--- src/rtl/gcd_job_driver.sv ---
// gcd_job_driver: sequences operand pairs into a start/finish GCD unit, with zero-operand bypass and a WAIT timeout.
module gcd_job_driver #(
  parameter int WIDTH   = 8,
  parameter int TIMEOUT = 255
) (
  input  logic             clock,
  input  logic             reset_n,
  input  logic             op_valid,
  output logic             op_ready,
  input  logic [WIDTH-1:0] op_a,
  input  logic [WIDTH-1:0] op_b,
  output logic             gcd_start,
  output logic [WIDTH-1:0] gcd_data,
  input  logic             gcd_finish,
  input  logic [WIDTH-1:0] gcd_result,
  output logic             gcd_clear,
  output logic             res_valid,
  input  logic             res_ready,
  output logic [WIDTH-1:0] res_data,
  output logic             res_error
);
  localparam int CW = $clog2(TIMEOUT + 1);
  typedef enum logic [2:0] {INIT, IDLE, SEND_A, SEND_B, WAIT, CLEAR, OUT} state_t;
  state_t state_q, state_d;
  logic [WIDTH-1:0] a_q, a_d, b_q, b_d, res_q, res_d;
  logic err_q, err_d;
  logic [CW-1:0] cnt_q, cnt_d;
  always_ff @(posedge clock or negedge reset_n) begin
    if (!reset_n) begin
      state_q <= INIT;
      a_q     <= '0;
      b_q     <= '0;
      res_q   <= '0;
      err_q   <= 1'b0;
      cnt_q   <= '0;
    end else begin
      state_q <= state_d;
      a_q     <= a_d;
      b_q     <= b_d;
      res_q   <= res_d;
      err_q   <= err_d;
      cnt_q   <= cnt_d;
    end
  end
  always_comb begin
    state_d = state_q;
    a_d     = a_q;
    b_d     = b_q;
    res_d   = res_q;
    err_d   = err_q;
    cnt_d   = cnt_q;
    case (state_q)
      INIT:   state_d = IDLE;
      IDLE:   if (op_valid) begin
                a_d = op_a;
                b_d = op_b;
                if (op_a == '0 || op_b == '0) begin
                  res_d   = op_a | op_b;
                  err_d   = 1'b0;
                  state_d = OUT;
                end else state_d = SEND_A;
              end
      SEND_A: state_d = SEND_B;
      SEND_B: begin
                cnt_d   = '0;
                state_d = WAIT;
              end
      WAIT:   if (gcd_finish) begin
                res_d   = gcd_result;
                err_d   = 1'b0;
                state_d = CLEAR;
              end else if (cnt_q == CW'(TIMEOUT - 1)) begin
                res_d   = '0;
                err_d   = 1'b1;
                state_d = CLEAR;
              end else cnt_d = cnt_q + 1'b1;
      CLEAR:  state_d = OUT;
      OUT:    if (res_ready) state_d = IDLE;
      default: state_d = INIT;
    endcase
  end
  // INIT is the reset state, so its clear pulse is held off until reset_n releases
  assign gcd_clear = reset_n && (state_q == INIT || state_q == CLEAR);
  assign op_ready  = state_q == IDLE;
  assign gcd_start = state_q == SEND_A;
  assign gcd_data  = state_q == SEND_A ? a_q : state_q == SEND_B ? b_q : '0;
  assign res_valid = state_q == OUT;
  assign res_data  = res_q;
  assign res_error = err_q;
endmodule

--- config.mk ---
export PLATFORM = ihp-sg13g2
export DESIGN_NAME = gcd_job_driver
export DESIGN_NICKNAME = d
export VERILOG_FILES = /design/src/rtl/gcd_job_driver.sv
export SDC_FILE = /design/constraint.sdc
export NUM_CORES = 1
export LEC_CHECK = 0
export ABC_AREA = 1
export BUFFER_PORTS_ARGS = -buffer_cell sg13g2_buf_2
export CAP_MARGIN = 20
export CORE_ASPECT_RATIO = 1.5
export CORE_UTILIZATION = 45
export CTS_CLUSTER_SIZE = 5
export DETAILED_ROUTE_END_ITERATION = 10
export GPL_ROUTABILITY_DRIVEN = 0
export PLACE_DENSITY = 0.81
export SLEW_MARGIN = 20
export SYNTH_ARGS = -nofsm -noshare
export SYNTH_HDL_FRONTEND = slang
export SYNTH_SLANG_ARGS = --single-unit
export TNS_END_PERCENT = 30
--- constraint.sdc ---
create_clock -name clock -period 1.4 [get_ports clock]
set_clock_uncertainty 0.05 [all_clocks]
set_input_delay 0.21 -clock clock [delete_from_list [all_inputs] [get_ports clock]]
set_output_delay 0.21 -clock clock [all_outputs]
set_load 0.02 [all_outputs]
--- ihp-sg13g2_excerpts/config.mk ---
# Some lines of ihp-sg13g2/config.mk
# The design's config.mk overrides what is set with ?=.
export DONT_USE_CELLS += \
sg13g2_lgcp_1 \
sg13g2_sighold \
sg13g2_slgcp_1 \
sg13g2_dfrbp_2
export IO_PLACER_V ?= Metal2
export IO_PLACER_H ?= Metal3
export CORE_MARGIN ?= 17.5
export PLACE_DENSITY ?= 0.65
export MIN_ROUTING_LAYER    ?= Metal2
export MAX_ROUTING_LAYER    ?= Metal5
--- ihp-sg13g2_excerpts/tech.lef ---
# Some lines of ihp-sg13g2/lef/sg13g2_tech.lef
LAYER Metal1
  TYPE ROUTING ;
  DIRECTION HORIZONTAL ;
  PITCH 0.42 ;
  WIDTH 0.16 ;
END Metal1
LAYER Metal2
  TYPE ROUTING ;
  DIRECTION VERTICAL ;
  PITCH 0.48 ;
  WIDTH 0.20 ;
END Metal2
LAYER Metal3
  TYPE ROUTING ;
  DIRECTION HORIZONTAL ;
  PITCH 0.42 ;
  WIDTH 0.20 ;
END Metal3
LAYER Metal4
  TYPE ROUTING ;
  DIRECTION VERTICAL ;
  PITCH 0.48 ;
  WIDTH 0.20 ;
END Metal4
LAYER Metal5
  TYPE ROUTING ;
  DIRECTION HORIZONTAL ;
  PITCH 0.42 ;
  WIDTH 0.20 ;
END Metal5
# Some lines of ihp-sg13g2/lef/sg13g2_stdcell.lef
SITE CoreSite
  CLASS CORE ;
  SIZE 0.48 BY 3.78 ;
END CoreSite
--- ihp-sg13g2_excerpts/setRC.tcl ---
# Some lines of ihp-sg13g2/setRC.tcl
# kohm/um and pF/um, for estimates until the routed wires are extracted.
set_layer_rc -layer Metal2 -resistance 2.53519E-03 -capacitance 1.69121E-04
set_layer_rc -layer Metal3 -resistance 1.54329E-03 -capacitance 1.82832E-04
set_layer_rc -layer Metal4 -resistance 6.31424E-04 -capacitance 1.66454E-04
set_layer_rc -layer Metal5 -resistance 6.84051E-04 -capacitance 8.57431E-05
set_wire_rc -signal -resistance 2.07259E-03 -capacitance 1.73072E-04
set_wire_rc -clock -resistance 2.48603E-03 -capacitance 1.44812E-04
--- ihp-sg13g2_excerpts/cells.lib ---
/* Parts of the Liberty data used for synthesis and timing (excerpt, values as in the source).
   Cells: for some kinds of gate, the type with the most total area after synthesis (run 1). It also
   covers part of the worst setup path after synthesis (run 1). Some of that path's arcs have their
   delay table, in full. Everything else is left out. */
/* ihp-sg13g2/lib/sg13g2_stdcell_typ_1p20V_25C.lib */
library (sg13g2_stdcell_typ_1p20V_25C) {
  delay_model : table_lookup;
  capacitive_load_unit (1,pf);
  leakage_power_unit : "1pW";
  time_unit : "1ns";
  voltage_unit : "1V";
  nom_temperature : 25;
  nom_voltage : 1.2;
  operating_conditions (sg13g2_stdcell_typ_1p20V_25C) {
    process : 1;
    temperature : 25;
    voltage : 1.2;
  }
  lu_table_template (TIMING_DELAY_7x7ds1) {
    variable_1 : input_net_transition;
    variable_2 : total_output_net_capacitance;
  }
  cell (sg13g2_dfrbpq_1) {
    area : 48.9888;
    cell_leakage_power : 510.516;
    pin (Q) {
      direction : "output";
      function : "IQ";
      timing () {
        related_pin : "CLK";
        timing_sense : non_unate;
        timing_type : rising_edge;
        cell_rise (TIMING_DELAY_7x7ds1) {
          index_1 ("0.0186, 0.0966, 0.174, 0.3294, 0.6408, 1.263, 2.5074");
          index_2 ("0.001, 0.0234, 0.039, 0.0648, 0.108, 0.18, 0.3");
          values ( \
            "0.156312, 0.221556, 0.264872, 0.336742, 0.456284, 0.655461, 0.98727", \
            "0.193883, 0.259702, 0.303134, 0.374646, 0.494267, 0.693571, 1.02603", \
            "0.219552, 0.28525, 0.328671, 0.400172, 0.519756, 0.718981, 1.05283", \
            "0.258003, 0.323679, 0.367198, 0.438686, 0.558207, 0.75734, 1.0894", \
            "0.313349, 0.378983, 0.422406, 0.494019, 0.613563, 0.812697, 1.14462", \
            "0.389671, 0.455303, 0.498808, 0.570266, 0.689911, 0.889149, 1.22102", \
            "0.492522, 0.55849, 0.601935, 0.673454, 0.793027, 0.992345, 1.32417" \
          );
        }
      }
    }
    pin (CLK) {
      direction : "input";
      capacitance : 0.00276968;
      rise_capacitance : 0.00296935;
      fall_capacitance : 0.00253673;
    }
    pin (D) {
      direction : "input";
      capacitance : 0.00141962;
      rise_capacitance : 0.00140953;
      fall_capacitance : 0.00142972;
    }
    pin (RESET_B) {
      direction : "input";
      capacitance : 0.00508666;
      rise_capacitance : 0.00509659;
      fall_capacitance : 0.00507838;
    }
    ff (IQ,IQN) {
      clear : "RESET_B'";
      clocked_on : "CLK";
      next_state : "D";
    }
  }
  cell (sg13g2_inv_1) {
    area : 5.4432;
    cell_leakage_power : 63.0032;
    pin (Y) {
      direction : "output";
      function : "!(A)";
    }
    pin (A) {
      direction : "input";
      capacitance : 0.00286745;
      rise_capacitance : 0.0029192;
      fall_capacitance : 0.00281571;
    }
  }
  cell (sg13g2_nand2_1) {
    area : 7.2576;
    cell_leakage_power : 81.2456;
    pin (Y) {
      direction : "output";
      function : "!(A*B)";
    }
    pin (A) {
      direction : "input";
      capacitance : 0.00288593;
      rise_capacitance : 0.00292764;
      fall_capacitance : 0.00284422;
    }
    pin (B) {
      direction : "input";
      capacitance : 0.00297812;
      rise_capacitance : 0.00309603;
      fall_capacitance : 0.0028602;
    }
  }
  cell (sg13g2_nand2b_1) {
    area : 9.072;
    pin (Y) {
      direction : "output";
      function : "!(!A_N*B)";
      timing () {
        related_pin : "B";
        timing_sense : negative_unate;
        timing_type : combinational;
        cell_fall (TIMING_DELAY_7x7ds1) {
          index_1 ("0.0186, 0.0966, 0.174, 0.3294, 0.6408, 1.263, 2.5074");
          index_2 ("0.001, 0.0234, 0.039, 0.0648, 0.108, 0.18, 0.3");
          values ( \
            "0.0378554, 0.132506, 0.196462, 0.302053, 0.478916, 0.773413, 1.26427", \
            "0.0611691, 0.167966, 0.232847, 0.338875, 0.515902, 0.81089, 1.30158", \
            "0.0754259, 0.198831, 0.266945, 0.37446, 0.551809, 0.846785, 1.33795", \
            "0.0940075, 0.24977, 0.326231, 0.441276, 0.622631, 0.918241, 1.40941", \
            "0.118875, 0.329258, 0.423382, 0.556032, 0.754215, 1.0608, 1.55492", \
            "0.15409, 0.447406, 0.570418, 0.737968, 0.97323, 1.31611, 1.83709", \
            "0.205912, 0.609021, 0.783527, 1.00924, 1.31097, 1.72908, 2.32408" \
          );
        }
      }
    }
    pin (A_N) {
      direction : "input";
      capacitance : 0.00224218;
      rise_capacitance : 0.0022721;
      fall_capacitance : 0.00221226;
    }
    pin (B) {
      direction : "input";
      capacitance : 0.00302537;
      rise_capacitance : 0.00314371;
      fall_capacitance : 0.00290704;
    }
  }
  cell (sg13g2_nor2_1) {
    area : 7.2576;
    pin (Y) {
      direction : "output";
      function : "!(A+B)";
      timing () {
        related_pin : "B";
        timing_sense : negative_unate;
        timing_type : combinational;
        cell_rise (TIMING_DELAY_7x7ds1) {
          index_1 ("0.0186, 0.0966, 0.174, 0.3294, 0.6408, 1.263, 2.5074");
          index_2 ("0.001, 0.0234, 0.039, 0.0648, 0.108, 0.18, 0.3");
          values ( \
            "0.0354437, 0.167884, 0.257977, 0.406183, 0.654438, 1.06774, 1.75696", \
            "0.0583183, 0.203188, 0.293381, 0.442158, 0.690831, 1.10461, 1.79402", \
            "0.0706742, 0.236449, 0.327929, 0.476635, 0.725244, 1.14, 1.82824", \
            "0.0875366, 0.294866, 0.395804, 0.54924, 0.798443, 1.21217, 1.90141", \
            "0.110238, 0.382659, 0.507416, 0.682432, 0.944948, 1.36212, 2.05097", \
            "0.139966, 0.503209, 0.664244, 0.885028, 1.19355, 1.64636, 2.34522", \
            "0.178398, 0.659607, 0.878351, 1.16965, 1.5666, 2.11326, 2.89652" \
          );
        }
      }
    }
    pin (A) {
      direction : "input";
      capacitance : 0.00304068;
      rise_capacitance : 0.00301218;
      fall_capacitance : 0.00306918;
    }
    pin (B) {
      direction : "input";
      capacitance : 0.00291906;
      rise_capacitance : 0.00299277;
      fall_capacitance : 0.00284534;
    }
  }
  cell (sg13g2_o21ai_1) {
    area : 9.072;
    cell_leakage_power : 126.64;
    pin (Y) {
      direction : "output";
      function : "!((A1+A2)*B1)";
    }
    pin (A1) {
      direction : "input";
      capacitance : 0.00337155;
      rise_capacitance : 0.00346418;
      fall_capacitance : 0.00327892;
    }
    pin (A2) {
      direction : "input";
      capacitance : 0.0033406;
      rise_capacitance : 0.00352754;
      fall_capacitance : 0.00315366;
    }
    pin (B1) {
      direction : "input";
      capacitance : 0.00320963;
      rise_capacitance : 0.00329962;
      fall_capacitance : 0.00311964;
    }
  }
}
# The excerpt's cells in the synthesized netlist (run 1)
# cell n area_um2
set synth_cells_by_type {}
lappend synth_cells_by_type {dfrbpq_1 36 1763.6}
lappend synth_cells_by_type {nand2_1 77 558.8}
lappend synth_cells_by_type {o21ai_1 44 399.2}
lappend synth_cells_by_type {inv_1 44 239.5}
lappend synth_cells_by_type {nand2b_1 8 72.6}
lappend synth_cells_by_type {nor2_1 9 65.3}
lappend synth_cells_by_type {{types not in the excerpt (10)} 41 397.3}
lappend synth_cells_by_type {{all cells} 259 3496.3}

# Slew, load and delay along the worst setup path after synthesis (run 1)
# OpenSTA, ideal clock, no wires.
dict set report synth_launch {
  path_kind {register to output}
  launch_clk_at_ns 0.0000
}
# cell pins edge_in_out in_slew_ns fanout load_pF cell_delay_ns out_arrival_ns
set synth_arcs {}
lappend synth_arcs {dfrbpq_1 CLK->Q rise->rise 0.0000 4 0.0232 0.2120 0.2120}
lappend synth_arcs {nand2b_1 B->Y rise->fall 0.1025 3 0.0112 0.1112 0.3232}
lappend synth_arcs {nor2_1 B->Y fall->rise 0.0839 1 0.0029 0.0668 0.3900}
lappend synth_arcs {inv_1 A->Y rise->fall 0.0557 4 0.0135 0.0653 0.4553}
lappend synth_arcs {buf_1 A->X fall->fall 0.0532 10 0.0310 0.1400 0.5953}
lappend synth_arcs {o21ai_1 A2->Y fall->rise 0.1025 1 0.0200 0.2296 0.8249}
dict set report synth_path_end {
  arrival_ns 0.8249
  t_required_ns 1.1400
  setup_slack_ns 0.3151
}

==> results.yml, run 1 <==
outcome:
  status: "finished clean"
sta:
  drv_fanout: 0
  hold_viol: 0
  period_minus_slack_ns: 1.30
  finalMaxSlewViolations: 0
  rsz0062_at_grt: "yes"
  fin_ws_ns: 0.100
  relSlewSlack: 0.905
  worst_hold_slack_ns: 0.137
  tightest_slew_ns: 0.238
  finalSetupViolations: 0
  max_freq_mhz: 769
  finalCritPeriodShare: 0.928
power:
  power.share.sequential: 0.557
  swShare: 0.297
  intPower_mw: 2.67
  ir_drop_mv: 7.56
  power_leakage_nw: 227
  p_sw_mw: 1.13
  clkPwrFrac: 0.124
  comb_power_share: 0.319
  power_density_nw_per_um2: 891
worst_setup_path:
  cp_slowest_cell: "dfrbpq_1"
  critPathMaxStageDelay_ns: 0.23
  path_delay_family: "buffers and inverters"
  path_buf_inv: 3
  endpoint_kind: "output pin"
  path_class: "flop to output pin"
  crit_arrival_ns: 1.04
  crit_chain: "inv_2 -> nor3_2 -> buf_4 -> nand2_1 -> o21ai_1 -> buf_2"
  cp.required_ns: 1.14
  path_max_fanout: 6
  startpoint_type: "flop"
  rrSetupSlack_ns: 0.19
place:
  hpwlAfterDp_um: 5740
  placed_cells: 322
  place_ws_ns: 0.123
  port-buffer-count: 49
global_route:
  antenna_found_initial: 0
  grt-ovfl-total: 0
  grt_pass1_vias: 1850
  grt_max_degree: 9
  track_usage: 0.0685
  grt_pass1_wl_um: 11100
drt:
  highest_layer: "Metal4"
  route.metal4.wl_um: 192
  drtPass1Iterations: 4
  wirelength_um: 7020
  drtIter0Drc: 83
  vias: 1791
  postRouteAntennaNets: 0
  post_drt_via_cell_ratio: 5.28
  wl_metal2_um: 4100
  drcViolationCount: 0
  wire_per_inst_um: 20.7
  wl_metal3_um: 2730
layout:
  final_common_cell: "nand2_1"
  nets: 366
  antenna_cells: 0
  final_cell_mix: "nand2_1 (77), buf_2 (52), inv_1 (46), o21ai_1 (44), dfrbpq_1 (35)"
  stdcell_count: 339
  final_core_util: 0.564
  regArea_um2: 1770
  drive_gt1_frac: 0.245
  multi_input_area_um2: 1430
  fillers: 435
  area_delta_synth_final_pct: 22.2
synthesis:
  synth.cell_area_um2: 3500
  synth_comb_area_leader: "simple AND/OR/NAND/NOR gates"
  synth_compound_area_frac: 0.130
  ys_warn_count: 1
  syn_nets: 288
  ys_seq_area_frac: 0.504
  netlist_instances: 259
  synthMuxAreaShare: 0
  synth_seq_cells: 36
  ys_types: 16
  synth-simple-area-share: 0.279
  synth_xor_area_frac: 0
  syn_area_per_cell_um2: 13.5
floorplanning:
  rows: 28
  tap_cells: 0
  fp.dieW_um: 107
  start_util: 0.462
  dieArea_um2: 15300
  core_region_area_um2: 7570
  fp.dieH_um: 143
  io-pin-count: 50
clock_tree:
  root_buffer: "buf_4"
  insertion_delay_ns: 0.22
  clk_path_buf_depth: 2
  cts.sinks: 36
  htree_levels: 3
  cts_tree: "built"
  numCtsBuffers: 9
  path_clk_slew_ns: 0.04
min_path:
  hp-class: "input pin to flop"
job:
  cap_viol_max_count: 0
==> power by group through the flow <==
| stage | logic [mW] | clock network (mW) | registers [mW] |
|---|---|---|---|
| after floorplan | 0.678 | 0 | 2.16 |
| after global placement | 1.15 | 0 | 2.12 |
| after detailed placement | 1.18 | 0 | 2.13 |
| after CTS | 1.20 | 0.485 | 2.12 |
| after global routing | 1.36 | 0.534 | 2.15 |
| final | 1.21 | 0.473 | 2.12 |
==> through the flow <==
step	setup TNS (ns)	total power, mW	cell area (um2)
after global routing	-0.000389	4.04	4270
final	0	3.80	4270
after CTS	0	3.80	4240
after floorplan	0	2.84	3500
after global placement	0	3.27	4060
after detailed placement	0	3.31	4060
==> cell usage after synthesis <==
cell type	count	area, um2
a21oi_1	5	45.4
a22oi_1	1	10.8
buf_1	4	29.0
dfrbpq_1	36	1760
inv_1	44	240
inv_4	3	32.7
nand2_1	77	559
nand2_2	7	76.2
nand2b_1	8	72.6
nand3_1	13	118
nor2_1	9	65.3
nor2_2	3	32.7
nor2b_1	1	9.07
nor3_1	3	27.2
nor3_2	1	16.3
o21ai_1	44	399
==> flip-flops by register name (all words and copies together) (netlist names) <==
signal / count
state_q: 3
res_error: 1
b_q: 8
cnt_q: 8
a_q: 8
res_data: 8
==> kinds of logic (layout without fill, tap and decap cells) <==
group / count (synthesis) / count (layout)
flip-flops: 36 / 36
AO/OA/AOI/OAI: 50 / 50
AND/OR/NAND/NOR: 122 / 122
buffers and inverters: 51 / 131
==> worst min-delay path: stages <==
cell and delay (ns):
buf_2 0.06, inv_1 0.04, o21ai_1 0.06
==> worst paths after layout <==
check / startpoint / to / cells after the start
setup / recovery: state_q[1] / gcd_data[4] / 6
hold reg to reg: a_q[2] / a_q[2] / 2
max in group asynchronous: reset_n / cnt_q[5] / 3
hold / removal: op_a[5] / a_q[5] / 3
min in group asynchronous: reset_n / state_q[2] / 1
setup reg to reg: state_q[2] / res_error / 10
==> repair_timing <==
| action | in CTS | in global routing |
|---|---|---|
| pin swaps | 1 | 1 |
| setup endpoints to repair | 7 | 7 |
| hold buffers | 0 | 0 |
| setup buffers | 2 | 2 |
| cloned | 0 | 0 |
| resized for setup | 3 | 2 |
==> area by class of cell <==
cell class | count | share of cell area
sequential | 36 | 0.413
multi-input combinational | 172 | 0.335
timing repair buffer | 71 | 0.151
inverter | 47 | 0.0646
clock buffer | 9 | 0.0306
clock inverter | 4 | 0.00510
==> routing by layer <==
layer | up-vias | track usage
Metal1 | 998 | -
Metal2 | 766 | 0.189
Metal3 | 27 | 0.0953
Metal4 | 0 | 0
Metal5 | - | 0
No activity file was read; power rests on OpenSTA's default activity.
==> run 2: changes to the inputs <==
- CELL_PAD_IN_SITES_DETAIL_PLACEMENT: unset -> 1
- CELL_PAD_IN_SITES_GLOBAL_PLACEMENT: unset -> 1
- CORE_UTILIZATION: 45 -> 44
- PLACE_DENSITY: 0.81 -> 0.83
- clock period: 1.4 -> 1.6 ns (I/O delays scaled with it)
==> results.yml, run 2 (synthesis results as in run 1) <==
drt:
  wl_metal3_um: 2890
  postRouteAntennaNets: 0
  wirelength_um: 8100
  highest_layer: "Metal5"
  post_drt_via_cell_ratio: 5.36
  vias: 1832
  drtIter0Drc: 87
  route.metal4.wl_um: 136
  wl_metal2_um: 5070
  drtPass1Iterations: 4
  drcViolationCount: 0
  wire_per_inst_um: 23.7
sta:
  max_freq_mhz: 681
  hold_viol: 0
  finalMaxSlewViolations: 0
  final.setup.tns_ns: 0
  relSlewSlack: 0.907
  finalCritPeriodShare: 0.918
  finalSetupViolations: 0
  rsz0062_at_grt: "no"
  drv_fanout: 0
  tightest_slew_ns: 0.234
  worst_hold_slack_ns: 0.163
  period_minus_slack_ns: 1.47
power:
  power_density_nw_per_um2: 787
  ir_drop_mv: 10.9
  power_leakage_nw: 198
clock_tree:
  htree_levels: 3
  insertion_delay_ns: 0.22
  path_clk_slew_ns: 0.04
  root_buffer: "buf_4"
  numCtsBuffers: 9
  cts.sinks: 36
  clk_path_buf_depth: 2
  cts_tree: "built"
worst_setup_path:
  endpoint_kind: "output pin"
  crit_chain: "inv_1 -> nor3_2 -> buf_2 -> nand2_1 -> o21ai_1 -> buf_2"
  r2r-start: "state_q[0]"
  crit_arrival_ns: 1.18
  reg2reg_depth: 12
  rrSetupSlack_ns: 0.31
  crit_path_frequent_cell: "buf_2"
  cp.required_ns: 1.31
  path_class: "flop to output pin"
  path_buf_inv: 3
  critPathMaxStageDelay_ns: 0.21
  path_delay_family: "buffers and inverters"
  path_max_fanout: 6
  crit_start: "state_q[1]"
  cp_slowest_cell: "dfrbpq_1"
  rr_endpoint: "res_data[1]"
  startpoint_type: "flop"
layout:
  nets: 369
  antenna_cells: 0
  drive_gt1_frac: 0.219
  area_delta_synth_final_pct: 21.6
  fillers: 589
  final_core_util: 0.554
  final_cell_mix: "nand2_1 (77), buf_2 (51), inv_1 (47), o21ai_1 (44), dfrbpq_1 (36)"
  final_common_cell: "nand2_1"
floorplanning:
  core_region_area_um2: 7670
  dieArea_um2: 15500
  io-pin-count: 50
  tap_cells: 0
  fp.dieW_um: 108
  rows: 28
  fp.dieH_um: 144
  start_util: 0.456
outcome:
  status: "finished clean"
global_route:
  grt_max_degree: 9
  antenna_found_initial: 0
  grt_pass1_vias: 1901
  grt-ovfl-total: 0
  grt_pass1_wl_um: 12700
  track_usage: 0.0765
min_path:
  whs_path_depth: 3
  worstHoldStart: "op_a[3]"
  min_to: "a_q[3]"
  hp-class: "input pin to flop"
place:
  port-buffer-count: 49
  hpwlAfterDp_um: 6600
job:
  cap_viol_max_count: 0
## run 2: layer usage
layer	GRT usage	vias to the layer above
Metal4	0	2
Metal2	0.217	807
Metal3	0.0988	25
Metal1	-	998
Metal5	0	-
## run 2: worst max path at each step
stage	endpoint	slack, ns	cells past startpoint
floorplan	gcd_data[0]	0.49	5
global placement	res_data[2]	0.33	11
detailed placement	res_data[2]	0.29	11
CTS	gcd_data[6]	0.05	6
global route	gcd_data[6]	0.02	6
finish	gcd_data[6]	0.13	6
## run 2: per-stage QoR
stage / instance area (um2) / std cells / total power, mW / setup WS [ns]
global placement: 4060 / 325 / 2.88 / 0.327
floorplan: 3500 / 259 / 2.48 / 0.485
finish: 4250 / 342 / 3.35 / 0.131
CTS: 4220 / 338 / 3.36 / 0.0469
global route: 4250 / 342 / 3.57 / 0.0168
detailed placement: 4060 / 325 / 2.92 / 0.285
## run 2: area by class of cell
| class | count | area [um2] | area share |
|---|---|---|---|
| flip-flops and latches | 36 | 1760 | 0.415 |
| multi-input cells | 172 | 1430 | 0.337 |
| repair buffers | 74 | 630 | 0.148 |
| inverters | 47 | 274 | 0.0644 |
| clock buffers | 9 | 131 | 0.0307 |
| clock inverters | 4 | 21.8 | 0.00512 |
## run 2: what timing repair did
action | in CTS | in global routing
endpoints found under the setup margin | 0 | 8
hold buffers | 0 | 0
resized for setup | 0 | 3
setup buffers | 0 | 4
## run 2: report_power, final
group	total [mW]	internal, mW	switching (mW)
Clock	0.429	0.213	0.215
Combinational	1.07	0.390	0.677
Sequential	1.85	1.71	0.140
## run 2: worst min-delay path, delay by kind of cell
kind	cells	cell delay, ns
buffers and inverters	2	0.10
AOI/OAI and AO/OA	1	0.06
==> run 3: changes to the inputs <==
- ABC_AREA: 1 -> unset
- CORE_UTILIZATION: 44 -> 45
- PLACE_DENSITY: 0.83 -> 0.82
- SKIP_LAST_GASP: unset -> 1
==> results.yml, run 3 <==
worst_setup_path:
  path_delay_family: "simple AND/OR/NAND/NOR gates"
  r2r-start: "cnt_q[2]"
  rr_endpoint: "res_data[3]"
  reg2reg_depth: 5
  startpoint_type: "flop"
  path_buf_inv: 3
  path_class: "flop to output pin"
  crit_arrival_ns: 1.18
  critPathMaxStageDelay_ns: 0.23
  crit_chain: "nor2b_2 -> and2_2 -> buf_4 -> a22oi_1 -> inv_1 -> buf_2"
  path_max_fanout: 8
  rrSetupSlack_ns: 0.23
  cp.required_ns: 1.31
  cp_slowest_cell: "dfrbpq_1"
  endpoint_kind: "output pin"
global_route:
  grt-ovfl-total: 0
  track_usage: 0.0744
  grt_pass1_wl_um: 11500
  grt_max_degree: 9
  grt_pass1_vias: 1720
  antenna_found_initial: 0
sta:
  worst_hold_slack_ns: 0.171
  hold_viol: 0
  period_minus_slack_ns: 1.47
  drv_fanout: 0
  relSlewSlack: 0.898
  finalSetupViolations: 0
  final.setup.tns_ns: 0
  finalCritPeriodShare: 0.916
  finalMaxSlewViolations: 0
  max_freq_mhz: 682
  fin_ws_ns: 0.134
  tightest_slew_ns: 0.256
  rsz0062_at_grt: "no"
layout:
  area_delta_synth_final_pct: 19.8
  regArea_um2: 1770
  final_core_util: 0.557
  fillers: 490
  stdcell_count: 250
  multi_input_area_um2: 1380
  final_cell_mix: "buf_2 (52), dfrbpq_1 (35), mux2_1 (25), inv_1 (17), nor2_1 (16)"
  nets: 277
  antenna_cells: 0
  drive_gt1_frac: 0.280
  stdcell_area_um2: 3960
  final_common_cell: "buf_2"
clock_tree:
  root_buffer: "buf_4"
  cts_tree: "built"
  cts.sinks: 36
  path_clk_slew_ns: 0.04
  cts-hold-fix-buffers: 0
  htree_levels: 3
  clk_path_buf_depth: 2
  insertion_delay_ns: 0.23
  numCtsBuffers: 9
synthesis:
  synth.cell_area_um2: 3300
  syn_nets: 208
  ys_seq_area_frac: 0.534
  syn_area_per_cell_um2: 18.5
  synth_xor_area_frac: 0.0176
  yosysMostFrequentCell: "dfrbpq_1"
  synth-simple-area-share: 0.156
  ys_top_cells_by_count: "dfrbpq_1 (36), mux2_1 (25), nor2_1 (16)"
  synthMuxAreaShare: 0.137
  ys_warn_count: 1
  yosys-top-cells-area: "dfrbpq_1 (53%), mux2_1 (14%), o21ai_1 (3.6%)"
  yosys.area.top_type: "dfrbpq_1"
  synth_top_area_frac: 0.534
  synth_compound_area_frac: 0.106
  ys_types: 30
  ys.flop_type: "dfrbpq_1"
  synth_seq_cells: 36
  synth_comb_area_leader: "simple AND/OR/NAND/NOR gates"
  netlist_instances: 179
power:
  finalPower_mw: 3.30
  power_density_nw_per_um2: 833
  ir_drop_mv: 5.86
  power_leakage_nw: 193
min_path:
  worstHoldStart: "op_a[7]"
  min_to: "a_q[7]"
  hp-class: "input pin to flop"
  whs_path_depth: 2
drt:
  post_drt_via_cell_ratio: 6.40
  postRouteAntennaNets: 0
  vias: 1599
  wire_per_inst_um: 29.1
  drtPass1Iterations: 4
  drcViolationCount: 0
  wirelength_um: 7270
  drtIter0Drc: 116
floorplanning:
  tap_cells: 0
  start_util: 0.465
  rows: 27
  io-pin-count: 50
  fp.dieH_um: 140
  fp.dieW_um: 105
  core_region_area_um2: 7100
  dieArea_um2: 14700
place:
  placed_cells: 237
  port-buffer-count: 49
  place_ws_ns: 0.236
  dpl_cell_area_um2: 3790
  hpwlAfterDp_um: 5780
outcome:
  status: "finished clean"
job:
  cap_viol_max_count: 0
[run 3: cell count changes after synthesis, moves of 6 or more]
cell,delta
a21oi_1,+7
o21ai_1,-31
inv_1,-31
nand3_1,-8
a22oi_1,+8
nand2_1,-69
mux2_1,+25
nand2_2,-6
nand2b_1,-6
nor2_1,+7
[run 3: where the power goes]
| part | switching (mW) | total, mW | internal [mW] |
|---|---|---|---|
| logic | 0.514 | 1.00 | 0.487 |
| registers | 0.162 | 1.87 | 1.71 |
| clock network | 0.213 | 0.427 | 0.213 |
| total | 0.888 | 3.30 | 2.41 |
[run 3: what timing repair did]
action / in CTS / in global routing
hold endpoints to repair: 0 / 0
resized for setup: 0 / 4
endpoints found under the setup margin: 0 / 5
setup buffers: 0 / 0
[run 3: logic make-up after synthesis]
family	count (synthesis)
mux	25
compound gates	36
simple gates	56
buf+inv	22
xor+xnor	4
flops	36
[run 3: per-layer routing]
metal,GRT usage,wire length (um),share of wire
Metal2,0.203,4250,0.58
Metal3,0.103,2800,0.38
Metal4,0.00326,210,0.029
Metal5,0,15,0.0021
[run 3: final cells by class]
type,count,area share
sequential,36,0.446
multi-input combinational,121,0.349
timing repair buffer,66,0.147
clock buffer,9,0.0330
inverter,14,0.0197
clock inverter,4,0.00550
[run 3: worst max-delay path by stage]
stage                    start          end  slack [ns]  cells after the start
global route        state_q[0]  gcd_data[4]        0.01                      6
detailed placement     op_a[2]  res_data[3]        0.24                      6
CTS                 state_q[0]  gcd_data[4]        0.04                      6
floorplan           state_q[0]  res_data[0]        0.39                      7
global placement       op_a[6]  res_data[2]        0.26                      6
finish              state_q[0]  gcd_data[4]        0.13                      6
